==> config.mk <==
export PLATFORM = asap7
export DESIGN_NAME = subservient_sram_ctrl
export DESIGN_NICKNAME = d
export VERILOG_FILES = /design/src/rtl/subservient_sram_ctrl.sv
export SDC_FILE = /design/constraint.sdc
export NUM_CORES = 1
export LEC_CHECK = 0
export BUFFER_PORTS_ARGS = -buffer_cell BUFx2_ASAP7_75t_R
export CAP_MARGIN = 20
export CORE_ASPECT_RATIO = 0.75
export CORE_MARGIN = 0.5
export CORE_UTILIZATION = 45
export CORNER = WC
export DETAILED_ROUTE_END_ITERATION = 10
export PLACE_DENSITY = 0.76
export SETUP_SLACK_MARGIN = 20.0
export SYNTH_ARGS = -nofsm -noshare
export SYNTH_HDL_FRONTEND = slang
export SYNTH_SLANG_ARGS = --single-unit
==> constraint.sdc <==
# times in ps, capacitances in fF
create_clock -name i_clk -period 1390 [get_ports i_clk]
set_clock_uncertainty 15 [all_clocks]
set_input_delay 139 -clock i_clk [delete_from_list [all_inputs] [get_ports i_clk]]
set_output_delay 139 -clock i_clk [all_outputs]
set_load 0.5 [all_outputs]
==> src/rtl/subservient_sram_ctrl.sv <==
// Two-port Wishbone-to-byte-SRAM controller for the subservient SoC.
// Port A (CPU) and port B (debug) share one byte-wide SRAM through a
// round-robin arbiter; every 32-bit access becomes four byte cycles.
//
// state  | meaning
// -------+-----------------------------------------------------------
// IDLE   | wait for a strobe, arbitrate, latch the request
// WRITE  | one byte per cycle, cnt 0..3, wen follows the byte enable
// READ   | one byte read per cycle, cnt 0..3, capture previous byte
// RLAST  | capture the final read byte (SRAM has one cycle latency)
// ACK    | one-cycle acknowledge to the granted port
module subservient_sram_ctrl #(
    parameter int memsize = 512,
    parameter int aw      = $clog2(memsize)
) (
    input  logic          i_clk,
    input  logic          i_rst_n,
    input  logic [31:0]   i_wb_a_adr,
    input  logic [31:0]   i_wb_a_dat,
    input  logic [3:0]    i_wb_a_sel,
    input  logic          i_wb_a_we,
    input  logic          i_wb_a_stb,
    output logic [31:0]   o_wb_a_rdt,
    output logic          o_wb_a_ack,
    input  logic [31:0]   i_wb_b_adr,
    input  logic [31:0]   i_wb_b_dat,
    input  logic [3:0]    i_wb_b_sel,
    input  logic          i_wb_b_we,
    input  logic          i_wb_b_stb,
    output logic [31:0]   o_wb_b_rdt,
    output logic          o_wb_b_ack,
    output logic [aw-1:0] o_sram_waddr,
    output logic [7:0]    o_sram_wdata,
    output logic          o_sram_wen,
    output logic [aw-1:0] o_sram_raddr,
    input  logic [7:0]    i_sram_rdata,
    output logic          o_sram_ren
);

    // Word-address width; kept at least one bit so a 4-byte SRAM still elaborates.
    localparam int PW = (aw > 2) ? aw - 2 : 1;

    typedef enum logic [2:0] {
        S_IDLE,
        S_WRITE,
        S_READ,
        S_RLAST,
        S_ACK
    } state_t;

    state_t        state_q, state_d;
    logic [1:0]    cnt_q, cnt_d;
    logic [PW-1:0] page_q, page_d;
    logic [31:0]   dat_q, dat_d;
    logic [3:0]    sel_q, sel_d;
    logic          last_grant_q, last_grant_d;   // 1 = port B
    logic [31:0]   rdt_q, rdt_d;
    logic [aw-1:0] waddr_q, waddr_d;
    logic [7:0]    wdata_q, wdata_d;
    logic          wen_q, wen_d;
    logic [aw-1:0] raddr_q, raddr_d;
    logic          ren_q, ren_d;
    logic          ack_a_q, ack_a_d;
    logic          ack_b_q, ack_b_d;
    logic          pick_b;

    // Address bits outside the SRAM word range are deliberately ignored (aliasing).
    logic unused_adr;
    assign unused_adr = ^{i_wb_a_adr[31:aw], i_wb_a_adr[1:0],
                          i_wb_b_adr[31:aw], i_wb_b_adr[1:0]};

    function automatic logic [aw-1:0] byte_addr(input logic [PW-1:0] p, input logic [1:0] c);
        logic [PW+1:0] full;
        full = {p, c};
        return full[aw-1:0];
    endfunction

    // Next-state logic; SRAM and ack outputs are derived from the next state so they leave flops.
    always_comb begin
        state_d      = state_q;
        cnt_d        = cnt_q;
        page_d       = page_q;
        dat_d        = dat_q;
        sel_d        = sel_q;
        last_grant_d = last_grant_q;
        rdt_d        = rdt_q;
        waddr_d      = waddr_q;
        wdata_d      = wdata_q;
        raddr_d      = raddr_q;
        wen_d        = 1'b0;
        ren_d        = 1'b0;
        ack_a_d      = 1'b0;
        ack_b_d      = 1'b0;
        pick_b       = i_wb_b_stb && (!i_wb_a_stb || !last_grant_q);

        case (state_q)
            S_IDLE: begin
                if (i_wb_a_stb || i_wb_b_stb) begin
                    last_grant_d = pick_b;
                    cnt_d        = 2'd0;
                    if (pick_b) begin
                        page_d  = i_wb_b_adr[PW+1:2];
                        dat_d   = i_wb_b_dat;
                        sel_d   = i_wb_b_sel;
                        state_d = i_wb_b_we ? S_WRITE : S_READ;
                    end else begin
                        page_d  = i_wb_a_adr[PW+1:2];
                        dat_d   = i_wb_a_dat;
                        sel_d   = i_wb_a_sel;
                        state_d = i_wb_a_we ? S_WRITE : S_READ;
                    end
                end
            end
            S_WRITE: begin
                cnt_d = cnt_q + 2'd1;
                if (cnt_q == 2'd3) state_d = S_ACK;
            end
            S_READ: begin
                cnt_d = cnt_q + 2'd1;
                case (cnt_q)
                    2'd1:    rdt_d[7:0]   = i_sram_rdata;
                    2'd2:    rdt_d[15:8]  = i_sram_rdata;
                    2'd3:    rdt_d[23:16] = i_sram_rdata;
                    default: ;
                endcase
                if (cnt_q == 2'd3) state_d = S_RLAST;
            end
            S_RLAST: begin
                rdt_d[31:24] = i_sram_rdata;
                state_d      = S_ACK;
            end
            S_ACK: begin
                state_d = S_IDLE;
            end
            default: begin
                state_d = S_IDLE;
            end
        endcase

        if (state_d == S_WRITE) begin
            wen_d   = sel_d[cnt_d];
            waddr_d = byte_addr(page_d, cnt_d);
            wdata_d = dat_d[{cnt_d, 3'b000} +: 8];
        end
        if (state_d == S_READ) begin
            ren_d   = 1'b1;
            raddr_d = byte_addr(page_d, cnt_d);
        end
        if (state_d == S_ACK) begin
            ack_a_d = !last_grant_d;
            ack_b_d = last_grant_d;
        end
    end

    // State and output registers; reset aborts any access in flight.
    always_ff @(posedge i_clk or negedge i_rst_n) begin
        if (!i_rst_n) begin
            state_q      <= S_IDLE;
            cnt_q        <= 2'd0;
            page_q       <= '0;
            dat_q        <= '0;
            sel_q        <= '0;
            last_grant_q <= 1'b1;
            rdt_q        <= '0;
            waddr_q      <= '0;
            wdata_q      <= '0;
            wen_q        <= 1'b0;
            raddr_q      <= '0;
            ren_q        <= 1'b0;
            ack_a_q      <= 1'b0;
            ack_b_q      <= 1'b0;
        end else begin
            state_q      <= state_d;
            cnt_q        <= cnt_d;
            page_q       <= page_d;
            dat_q        <= dat_d;
            sel_q        <= sel_d;
            last_grant_q <= last_grant_d;
            rdt_q        <= rdt_d;
            waddr_q      <= waddr_d;
            wdata_q      <= wdata_d;
            wen_q        <= wen_d;
            raddr_q      <= raddr_d;
            ren_q        <= ren_d;
            ack_a_q      <= ack_a_d;
            ack_b_q      <= ack_b_d;
        end
    end

    assign o_wb_a_rdt   = rdt_q;
    assign o_wb_b_rdt   = rdt_q;
    assign o_wb_a_ack   = ack_a_q;
    assign o_wb_b_ack   = ack_b_q;
    assign o_sram_waddr = waddr_q;
    assign o_sram_wdata = wdata_q;
    assign o_sram_wen   = wen_q;
    assign o_sram_raddr = raddr_q;
    assign o_sram_ren   = ren_q;

endmodule

After elaboration in Yosys (flattened, before gate mapping)
Index checks and enable logic that the tools add are counted.
{ "classes": {"addsub": 1, "multipliers": 0, "div_mod_pow": 0, "magnitude_cmp": 1, "n_eq_ne": 9, "shift": 1, "mux": 26, "n_bitwise": 0, "n_reduce_logical": 11} }
{ "ops": {"columns": ["operator", "count"], "rows": [
  ["32-bit 2-to-1 mux", 3],
  ["32-bit by 6-bit variable part select with 8-bit output", 1],
  ["7-bit 2-to-1 mux", 3],
  ["4-bit 2-to-1 mux", 3],
  ["3-bit case mux with 4 select lines", 1],
  ["3-bit by 2-bit equality test with 1-bit output (second input constant)", 3],
  ["3-bit 2-to-1 mux", 3],
  ["2-bit 2-to-1 mux", 4],
  ["1-bit 2-to-1 mux", 7],
  ["3-bit by 1-bit equality test with 1-bit output (second input constant)", 2],
  ["2-bit AND reduction", 3],
  ["2-bit equality test (second input constant)", 2],
  ["2-bit case mux with 2 select lines", 1],
  ["3-bit equality test (second input constant)", 1],
  ["1-bit zero test", 3],
  ["3-bit zero test", 1],
  ["2-bit by 3-bit < comparator with 1-bit output (second input constant)", 1],
  ["2-bit by 1-bit adder with 2-bit output (second input constant)", 1],
  ["1-bit binary-select mux with 2-bit select", 1],
  ["2-bit by 1-bit equality test with 1-bit output (second input constant)", 1],
  ["1-bit logical OR", 2],
  ["2-bit OR reduction", 1],
  ["1-bit logical AND", 1]
]} }
{ "word_totals": {"register_bits": 111, "latch_bits": 0, "mem_bits_rw": 0, "romBits": 0, "in_bits": 150, "output_inout_bits": 94, "elab_cells": 66, "n_memories": 0} }

Longest topological paths before layout
Gate-level depths: netlist of the first run.
{ "logic_depth": {"ltp_word": 9, "mapped_depth": 10} }

Worst setup path after synthesis of the first run
Ideal clock, no wire load.
{ "synth_timing": {"kind": "input -> register", "from": "in i_wb_a_stb", "to": "reg wdata_q[7], in the netlist o_sram_wdata[7]", "setup_ps": 34.5, "arrival_ps": 434.8, "required_time_ps": 1340.5, "path_slack_ps": 905.7, "path_stages": 9, "path_cell_list": "OR2x2 > OA21x2 > OA22x2 > BUFx6f > INVx2 > BUFx6f > AND3x1 > AO21x1 > OA221x2"} }
{ "synth_between": {"word_cells_on_any_way": 14, "cone_classes": "eq/ne (1); shift (1); mux (8); reduce/logical (4)"} }
{ "synth_lines": {"columns": ["item", "line_no", "source"], "rows": [
  ["start, declared", "22", "input logic i_wb_a_stb,"],
  ["1-bit logical OR", "98", "if (i_wb_a_stb || i_wb_b_stb) begin"],
  ["2-bit 2-to-1 mux", "98", null],
  ["2-bit case mux with 2 select lines", "96", "case (state_q)"],
  ["via cnt_d[0]", "52", "logic [1:0] cnt_q, cnt_d;"],
  ["32-bit by 6-bit variable part select with 8-bit output", "143", "wdata_d = dat_d[{cnt_d, 3'b000} +: 8];"],
  ["end signal, assigned", "181", "wdata_q <= wdata_d;"],
  ["end, declared", "59", "logic [7:0] wdata_q, wdata_d;"]
]} }
The timed path passes the listed nets, and every way through them passes these cells.
A chain may end at the register's enable or synchronous reset.

Worst setup path after layout of the first run
{ "layout_timing": {"from": "reg state_q[1]", "to": "reg wdata_q[5], in the netlist o_sram_wdata[5]"} }
{ "layout_between": {"elab_chain_len": 4, "word_cells_on_any_way": 13, "cone_classes": "eq/ne (4); shift (1); mux (6); reduce/logical (2)"} }
{ "layout_lines": {"columns": ["item", "line_no", "source"], "rows": [
  ["start, declared", "51", "state_t state_q, state_d;"],
  ["start signal, assigned", "173", "state_q <= state_d;"],
  ["3-bit by 2-bit equality test with 1-bit output or 3-bit by 1-bit equality test with 1-bit output (tied branches)", "96", null],
  ["2-bit OR reduction (no source line)", null, null],
  ["2-bit case mux with 2 select lines", "96", null],
  ["32-bit by 6-bit variable part select with 8-bit output", "143", null]
]} }
Parallel ways exist; a longest one is shown, timed or not.

==> results.cfg, run 1 <==
[clock_network]
cts_num_sinks = 111
numCtsBuffers = 9
max-clock-path-buffers = 2
cts.clk_slew.worst_paths_ps = 51
htreeDepth = 3
cts_tree = built
cts_root_buf = BUFx4
postCtsHoldBufs = 0
cts_resized = 0
insertion_delay_ps = 101
postCtsSetupRepairBufs = 0

[sta]
tns_ps = 0
relSlewSlack = 0.1836
final_max_slew_viol_count = 0
max_freq_ghz = 1.429
worst_pin_slew_ps = 261.2
finalHoldViolCount = 0
period_share = 0.5033
period_minus_slack_ps = 699.6
worst_slack_ps = 690.4
rsz0062_at_grt = no
finalSetupViolCount = 0

[worst_setup_path]
rrSetupSlack_ps = 690
worst-path-max-fanout = 53
cp-start-kind = register
cp.required_ps = 1450
cp-end-kind = register
arrival_ps = 760
path_class = register to register

[detailed_routing]
firstDrtPassIters = 4
vias_per_cell = 6.683
drt_wl_total_um = 1818
antenna_left = 0
vias = 6456
routedWlPerCell_um = 1.882
drc = 0
drt_iter0_drc = 203

[die]
die-width_um = 17.28
num_rows = 45
core_um2 = 196.8
start_util = 0.4544
ios = 244
die_h_um = 13.21
die-area_um2 = 228.2

[cells_and_area]
syn2layout_area_growth_pct = 19.61
design_area_um2 = 107.0
fin_cells = 966
diodes = 0
fill_cells = 1064
drive_gt1_frac = 0.4338
final_nets = 1021

[synth]
yosys_warnings = 1
ys_async_sr_fraction = 1.000
synthTopCellsByArea = DFFASRHQNx1 (47%), AO21x1 (5.8%), OA21x2 (5.5%)
synth_commonest_cells = DFFASRHQNx1 (111), INVx1 (94), AO21x1 (59), BUFx2 (50), NAND2x1 (50)
netlist_instances = 625
avgSynthCellArea_um2 = 0.1431
yosysMostFrequentCell = DFFASRHQNx1
synth.largest_area_cell = DFFASRHQNx1
ys_ff_latch = 111
synth.distinct_cells = 34
synth_ff_type = DFFASRHQNx1
netlist_area_um2 = 89.43
ys_seq_area_frac = 0.4705
synth_top_area_frac = 0.4705

[place]
postPlaceCellArea_um2 = 105.1
placed_cells = 950
place_ws_ps = 668.9
gp_congestion = 0.5535
hpwl_um = 1308
io_buffers = 193

[flow_run]
cap_viol_max_count = 0

[global_route]
grt_use_total = 0.09675
grt_pass1_wl_um = 2856
grt_max_degree = 62
first_global_vias = 5896
grt-ovfl-total = 0

[power]
ir_drop_v = 0.001245
p_leak_uw = 0.9315
power_density_nw_per_um2 = 4178
finalPower_uw = 447.0

[hold_path]
hp-class = input pin to asynchronous set/reset pin

[outcome]
status = completed
-- worst max-delay path, cell delays in order (launching register included) --
cell and delay, ps:
DFFASRHQNx1 175, AND3x4 91, NAND2x2 44, BUFx3 123, AO221x1 87, AND3x1 43
AO21x1 28, OA221x2 32
-- report_power, final --
| group | internal, µW | leakage, µW | switching (µW) | total, µW |
|---|---|---|---|---|
| sequential | 133 | 0.279 | 22.7 | 156 |
| clock | 16.1 | 0.0336 | 25.9 | 42.1 |
| combinational | 133 | 0.619 | 115 | 249 |
| total | 282 | 0.931 | 164 | 447 |
-- kinds of logic after synthesis --
kind of cell,after synthesis,synth area share
AOI/OAI and AO/OA,198,0.2634
and+or+nand+nor,145,0.1461
buffers and inverters,169,0.1177
other,1,0.0004891
xor gates and xnor gates,1,0.001793
DFF,111,0.4705
-- final cells by class --
type | instances | area [µm²] | area share
Sequential cell | 111 | 42.08 | 0.3934
Multi-Input combinational cell | 344 | 36.80 | 0.3440
Timing Repair Buffer | 196 | 14.36 | 0.1343
Tie cell | 111 | 4.855 | 0.04539
Inverter | 98 | 4.359 | 0.04075
Tap cell | 90 | 2.624 | 0.02453
Clock buffer | 11 | 1.327 | 0.01240
Clock inverter | 5 | 0.5686 | 0.005316
-- metrics by stage --
| step | util | hold slack (ps) |
|---|---|---|
| finish | 0.5435 | 34.39 |
| detailed placement | 0.5339 | 67.48 |
| global route | 0.5435 | 30.23 |
| floorplan | - | 64.11 |
| global placement | 0.5339 | 66.92 |
| CTS | 0.5435 | 41.30 |
-- layout by cell type, fill, tap and decap left out, types with 11 or more instances in the layout --
cell and n:
AO21x1 58, INVx1 94, BUFx2 193, NAND2x1 50, TIEHIx1 111, OA211x2 37
OR2x2 12, AOI21x1 11, AND2x2 40, AO221x1 20, DFFASRHQNx1 111, OA21x2 48
NOR2x1 24
-- flip-flops by register name, summed over array words and instances (netlist names), 2 cells and up --
signal and cells:
state_q 3, o_wb_a_rdt 32, o_sram_raddr 9, dat_q 32, o_sram_waddr 9, cnt_q 2
o_sram_wdata 8, page_q 7, sel_q 4
-- routing by layer --
layer,up-vias,wire length (µm),track usage
M7,-,0,0
M6,0,0,0
M5,0,64,0.02413
M4,120,192,0.03352
M3,436,795,0.1657
M2,3491,766,0.2572
M1,2409,-,-
-- path summary, 6_finish.rpt --
| path | startpoint | cells past startpoint | endpoint |
|---|---|---|---|
| worst min register to register | page_q[4] | 1 | page_q[4] |
| worst max register to register | state_q[1] | 7 | o_sram_wdata[5] |
| max in group asynchronous | i_rst_n | 2 | last_grant_q |
| min in group i_clk | i_sram_rdata[6] | 2 | o_wb_a_rdt[30] |
| worst max-delay path | state_q[1] | 7 | o_sram_wdata[5] |
| worst min-delay path | i_rst_n | 1 | o_wb_a_rdt[7] |
No activity file was read; power rests on OpenSTA's default activity.
==> run 2: changes to the inputs <==
clock period = 680 ps   (was 1390 ps; I/O delays follow)
==> results.cfg, run 2 (synthesized netlist as in run 1, its figures left out) <==
[sta]
finalSetupViolCount = 0
worst_pin_slew_ps = 249.1
finalHoldViolCount = 0
relSlewSlack = 0.2216
whs_ps = 8.044
rsz0062_at_grt = no
max_freq_ghz = 1.718
period_share = 0.8558
period_minus_slack_ps = 581.9
final_max_slew_viol_count = 0
tns_ps = 0

[worst_setup_path]
crit_top_cell = OA21x2
path_class = register to register
arrival_ps = 664
cp_top_family = compound AO/OA/AOI/OAI gates
worst-path-buf-inv = 1
slowest_stage = DFFASRHQNx1
critPathMaxStageDelay_ps = 136
rrSetupSlack_ps = 98
cp-end-kind = register
cp-start-kind = register
crit_chain = OA21x2 -> OA21x2 -> OA22x2 -> INVx2 -> OA211x2 -> AO21x1 -> OA221x2
worst-path-max-fanout = 19
cp.required_ps = 762

[global_route]
grt-ovfl-total = 0
grt_max_degree = 75
grt_use_total = 0.09749
grt_pass1_wl_um = 2896
first_global_vias = 6036

[outcome]
status = completed

[power]
pwr-share-clk = 0.089
cellInternalPower_uw = 575.7
comb_power_share = 0.567
ir_drop_v = 0.002721
p_leak_uw = 0.9613
p_sw_uw = 337.6
power_frac_seq = 0.344
power_density_nw_per_um2 = 8363
swShare = 0.3693

[die]
die_h_um = 13.21
num_rows = 45
ios = 244
die-area_um2 = 228.2
core_um2 = 196.8
die-width_um = 17.28
start_util = 0.4544

[detailed_routing]
antenna_left = 0
drc = 0
drt_iter0_drc = 116
vias_per_cell = 6.777
routedWlPerCell_um = 1.862
vias = 6743
drt_wl_total_um = 1853
firstDrtPassIters = 5

[clock_network]
htreeDepth = 3
cts_root_buf = BUFx4
insertion_delay_ps = 100
cts_tree = built
postCtsHoldBufs = 10
numCtsBuffers = 9
cts.clk_slew.worst_paths_ps = 50
postCtsSetupRepairBufs = 0
cts_resized = 0
cts_num_sinks = 111
max-clock-path-buffers = 2

[cells_and_area]
diodes = 0
syn2layout_area_growth_pct = 22.24
finalCoreUtilization = 0.5554
layout_commonest_cell = BUFx2
fin_cells = 995
design_area_um2 = 109.3
drive_gt1_frac = 0.4519
final_cell_mix = BUFx2 (220), DFFASRHQNx1 (111), TIEHIx1 (111)
fill_cells = 1068
final_nets = 1050

[place]
placed_cells = 958
io_buffers = 193
postPlaceCellArea_um2 = 105.8
gp_congestion = 0.5402
hpwl_um = 1332

[hold_path]
hp-class = input pin to register

[flow_run]
cap_viol_max_count = 0
run 2: power groups by stage:
stage,Sequential (µW),Clock [µW],Combinational (µW)
2_1_floorplan,314,0,438
3_3_place_gp,319,0,511
3_5_place_dp,320,0,516
4_1_cts,315,82.2,519
5_1_grt,319,86.8,547
6_report,315,81.1,518
run 2: per-stage QoR:
step	power [µW]	setup slack [ps]
CTS	915.8	101.1
finish	914.3	98.06
floorplan	752.4	199.8
detailed placement	835.5	110.0
global placement	829.8	109.7
global route	952.9	78.73
run 2: layout make-up:
type	instances	area, µm²	share of cell area
clock buffers	10	1.123	0.01027
clock inverters	6	0.8311	0.007602
inverters	98	4.359	0.03988
multi-input cells	344	36.80	0.3366
flip-flops and latches	111	42.08	0.3849
well taps	90	2.624	0.02401
tie cells	111	4.855	0.04441
repair buffers	225	16.65	0.1523
run 2: worst register-to-register path, stage by stage (launching register included):
cell	delay, ps
DFFASRHQNx1	136
OA21x2	50
OA21x2	32
OA22x2	79
INVx2	83
OA211x2	85
AO21x1	42
OA221x2	57
run 2: worst paths after layout:
check,startpoint,end,cells after the start
max,state_q[2],o_sram_wdata[1],7
min,i_wb_a_dat[13],dat_q[13],3
max reg2reg,state_q[2],o_sram_wdata[1],7
min reg2reg,page_q[3],page_q[3],1
max in group asynchronous,i_rst_n,dat_q[19],4
min in group asynchronous,i_rst_n,o_wb_a_rdt[7],3
run 2: layer usage:
metal | global-route usage | routed length [µm] | up-vias
M6 | 0 | 0 | 0
M5 | 0.02271 | 63 | 0
M2 | 0.2560 | 752 | 3649
M7 | 0 | 0 | -
M1 | - | - | 2467
M3 | 0.1692 | 822 | 515
M4 | 0.03540 | 215 | 112
==> run 3: changes to the inputs <==
BUFFER_PORTS_ARGS = unset   (was -buffer_cell BUFx2_ASAP7_75t_R)
CAP_MARGIN = unset   (was 20)
DONT_BUFFER_PORTS = 1   (was unset)
PLACE_DENSITY = 0.65   (was 0.76)
==> results.cfg, run 3 (synthesized netlist as in run 1, its figures left out) <==
[place]
io_buffers = 0
placed_cells = 761
hpwl_um = 1233
gp_congestion = 0.5303

[clock_network]
cts.clk_slew.worst_paths_ps = 52
numCtsBuffers = 9
htreeDepth = 3
cts_tree = built
max-clock-path-buffers = 2
cts_num_sinks = 111
cts_root_buf = BUFx4
insertion_delay_ps = 102

[worst_setup_path]
ff2ff_path_depth = 7
cp.required_ps = 761
arrival_ps = 668
path_class = register to register
r2r-end = o_sram_wdata[5]
worst-path-max-fanout = 19
r2r_start = state_q[2]
cp-start-kind = register
rrSetupSlack_ps = 93
cp-end-kind = register

[global_route]
grt_use_total = 0.09423
grt_max_degree = 112
grt_pass1_wl_um = 2782
grt-ovfl-total = 0
first_global_vias = 5575

[die]
ios = 244
die-area_um2 = 228.2
num_rows = 45
start_util = 0.4544
core_um2 = 196.8
die-width_um = 17.28
die_h_um = 13.21

[detailed_routing]
vias_per_cell = 7.071
drt_wl_total_um = 1801
wl_m3_um = 819
drt_iter0_drc = 207
vias = 6173
drc = 0
wl_m4_um = 187
firstDrtPassIters = 4
routedWlPerCell_um = 2.063
antenna_left = 0
wl_m2_um = 730

[sta]
relSlewSlack = 0.2495
period_share = 0.8631
period_minus_slack_ps = 586.9
tns_ps = 0
finalHoldViolCount = 0
rsz0062_at_grt = no
worst_pin_slew_ps = 240.2
finalSetupViolCount = 0
final_max_slew_viol_count = 0
max_freq_ghz = 1.704

[power]
power_density_nw_per_um2 = 8524
p_leak_uw = 0.8455
ir_drop_v = 0.003415

[outcome]
status = completed

[cells_and_area]
final_cell_mix = DFFASRHQNx1 (111), TIEHIx1 (111), BUFx2 (100)
syn2layout_area_growth_pct = 12.31
drive_gt1_frac = 0.3665
fin_cells = 873
final_nets = 928
diodes = 0

[flow_run]
cap_viol_max_count = 0

[hold_path]
hp-class = input pin to asynchronous set/reset pin
## run 3: changes by cell type in the layout (fill, tap and decap cells not counted), sizes merged
cell | previous run | this run
BUF | 235 | 113
## run 3: layer usage
metal | GRT usage | share of wire | up-vias
M7 | 0 | 0 | -
M1 | - | - | 2223
M3 | 0.1708 | 0.45 | 424
M2 | 0.2422 | 0.41 | 3391
M5 | 0.01934 | 0.034 | 0
M6 | 0 | 0 | 0
M4 | 0.03301 | 0.10 | 135
## run 3: layout make-up
| cell class | instances | area, µm² |
|---|---|---|
| Multi-Input combinational cell | 344 | 36.80 |
| Inverter | 98 | 4.359 |
| Sequential cell | 111 | 42.08 |
| Timing Repair Buffer | 103 | 7.757 |
| Clock inverter | 6 | 0.8456 |
| Tap cell | 90 | 2.624 |
| Tie cell | 111 | 4.855 |
| Fill cell | 972 | 96.39 |
| Clock buffer | 10 | 1.123 |
## run 3: power breakdown
group          switching [µW]  internal, µW  leakage (µW)
registers                43.0           272         0.279
logic                     228           231         0.536
clock network            52.3          28.7        0.0299
## run 3: worst max path at each step
stage                          start              end  slack (ps)  cells past startpoint
after floorplan           state_q[1]    o_wb_a_rdt[6]         200                      7
after global placement    state_q[2]  o_sram_wdata[2]         106                      7
after detailed placement  state_q[2]  o_sram_wdata[5]         108                      7
after CTS                 state_q[2]  o_sram_wdata[2]          98                      7
after global routing      state_q[2]  o_sram_wdata[2]          76                      7
final                     state_q[2]  o_sram_wdata[5]          93                      7
## run 3: timing repair
item / 4_1_cts / 5_1_grt
hold buffers: 79 / 17
endpoints found under the hold margin: 189 / 18
setup buffers: 0 / 0
## run 3: critical path: stages, from the launching register on
cell,delay [ps]
DFFASRHQNx1,139
OA21x2,50
OA21x2,31
OA22x2,78
INVx2,77
OA211x2,83
AO21x1,42
OA221x2,58
## run 3: through the flow
| stage | cell area (µm²) | worst slack (ps) | total power, µW | util | hold slack [ps] |
|---|---|---|---|---|---|
| floorplan | 94.25 | 199.8 | 752.4 | - | 10.16 |
| global placement | 91.37 | 105.5 | 751.9 | 0.4642 | 19.85 |
| detailed placement | 91.37 | 107.9 | 756.7 | 0.4642 | 19.40 |
| CTS | 99.20 | 97.56 | 858.1 | 0.5040 | 1.116 |
| global route | 100.4 | 75.91 | 893.0 | 0.5103 | 0.2281 |
| finish | 100.4 | 93.07 | 856.2 | 0.5103 | 4.148 |
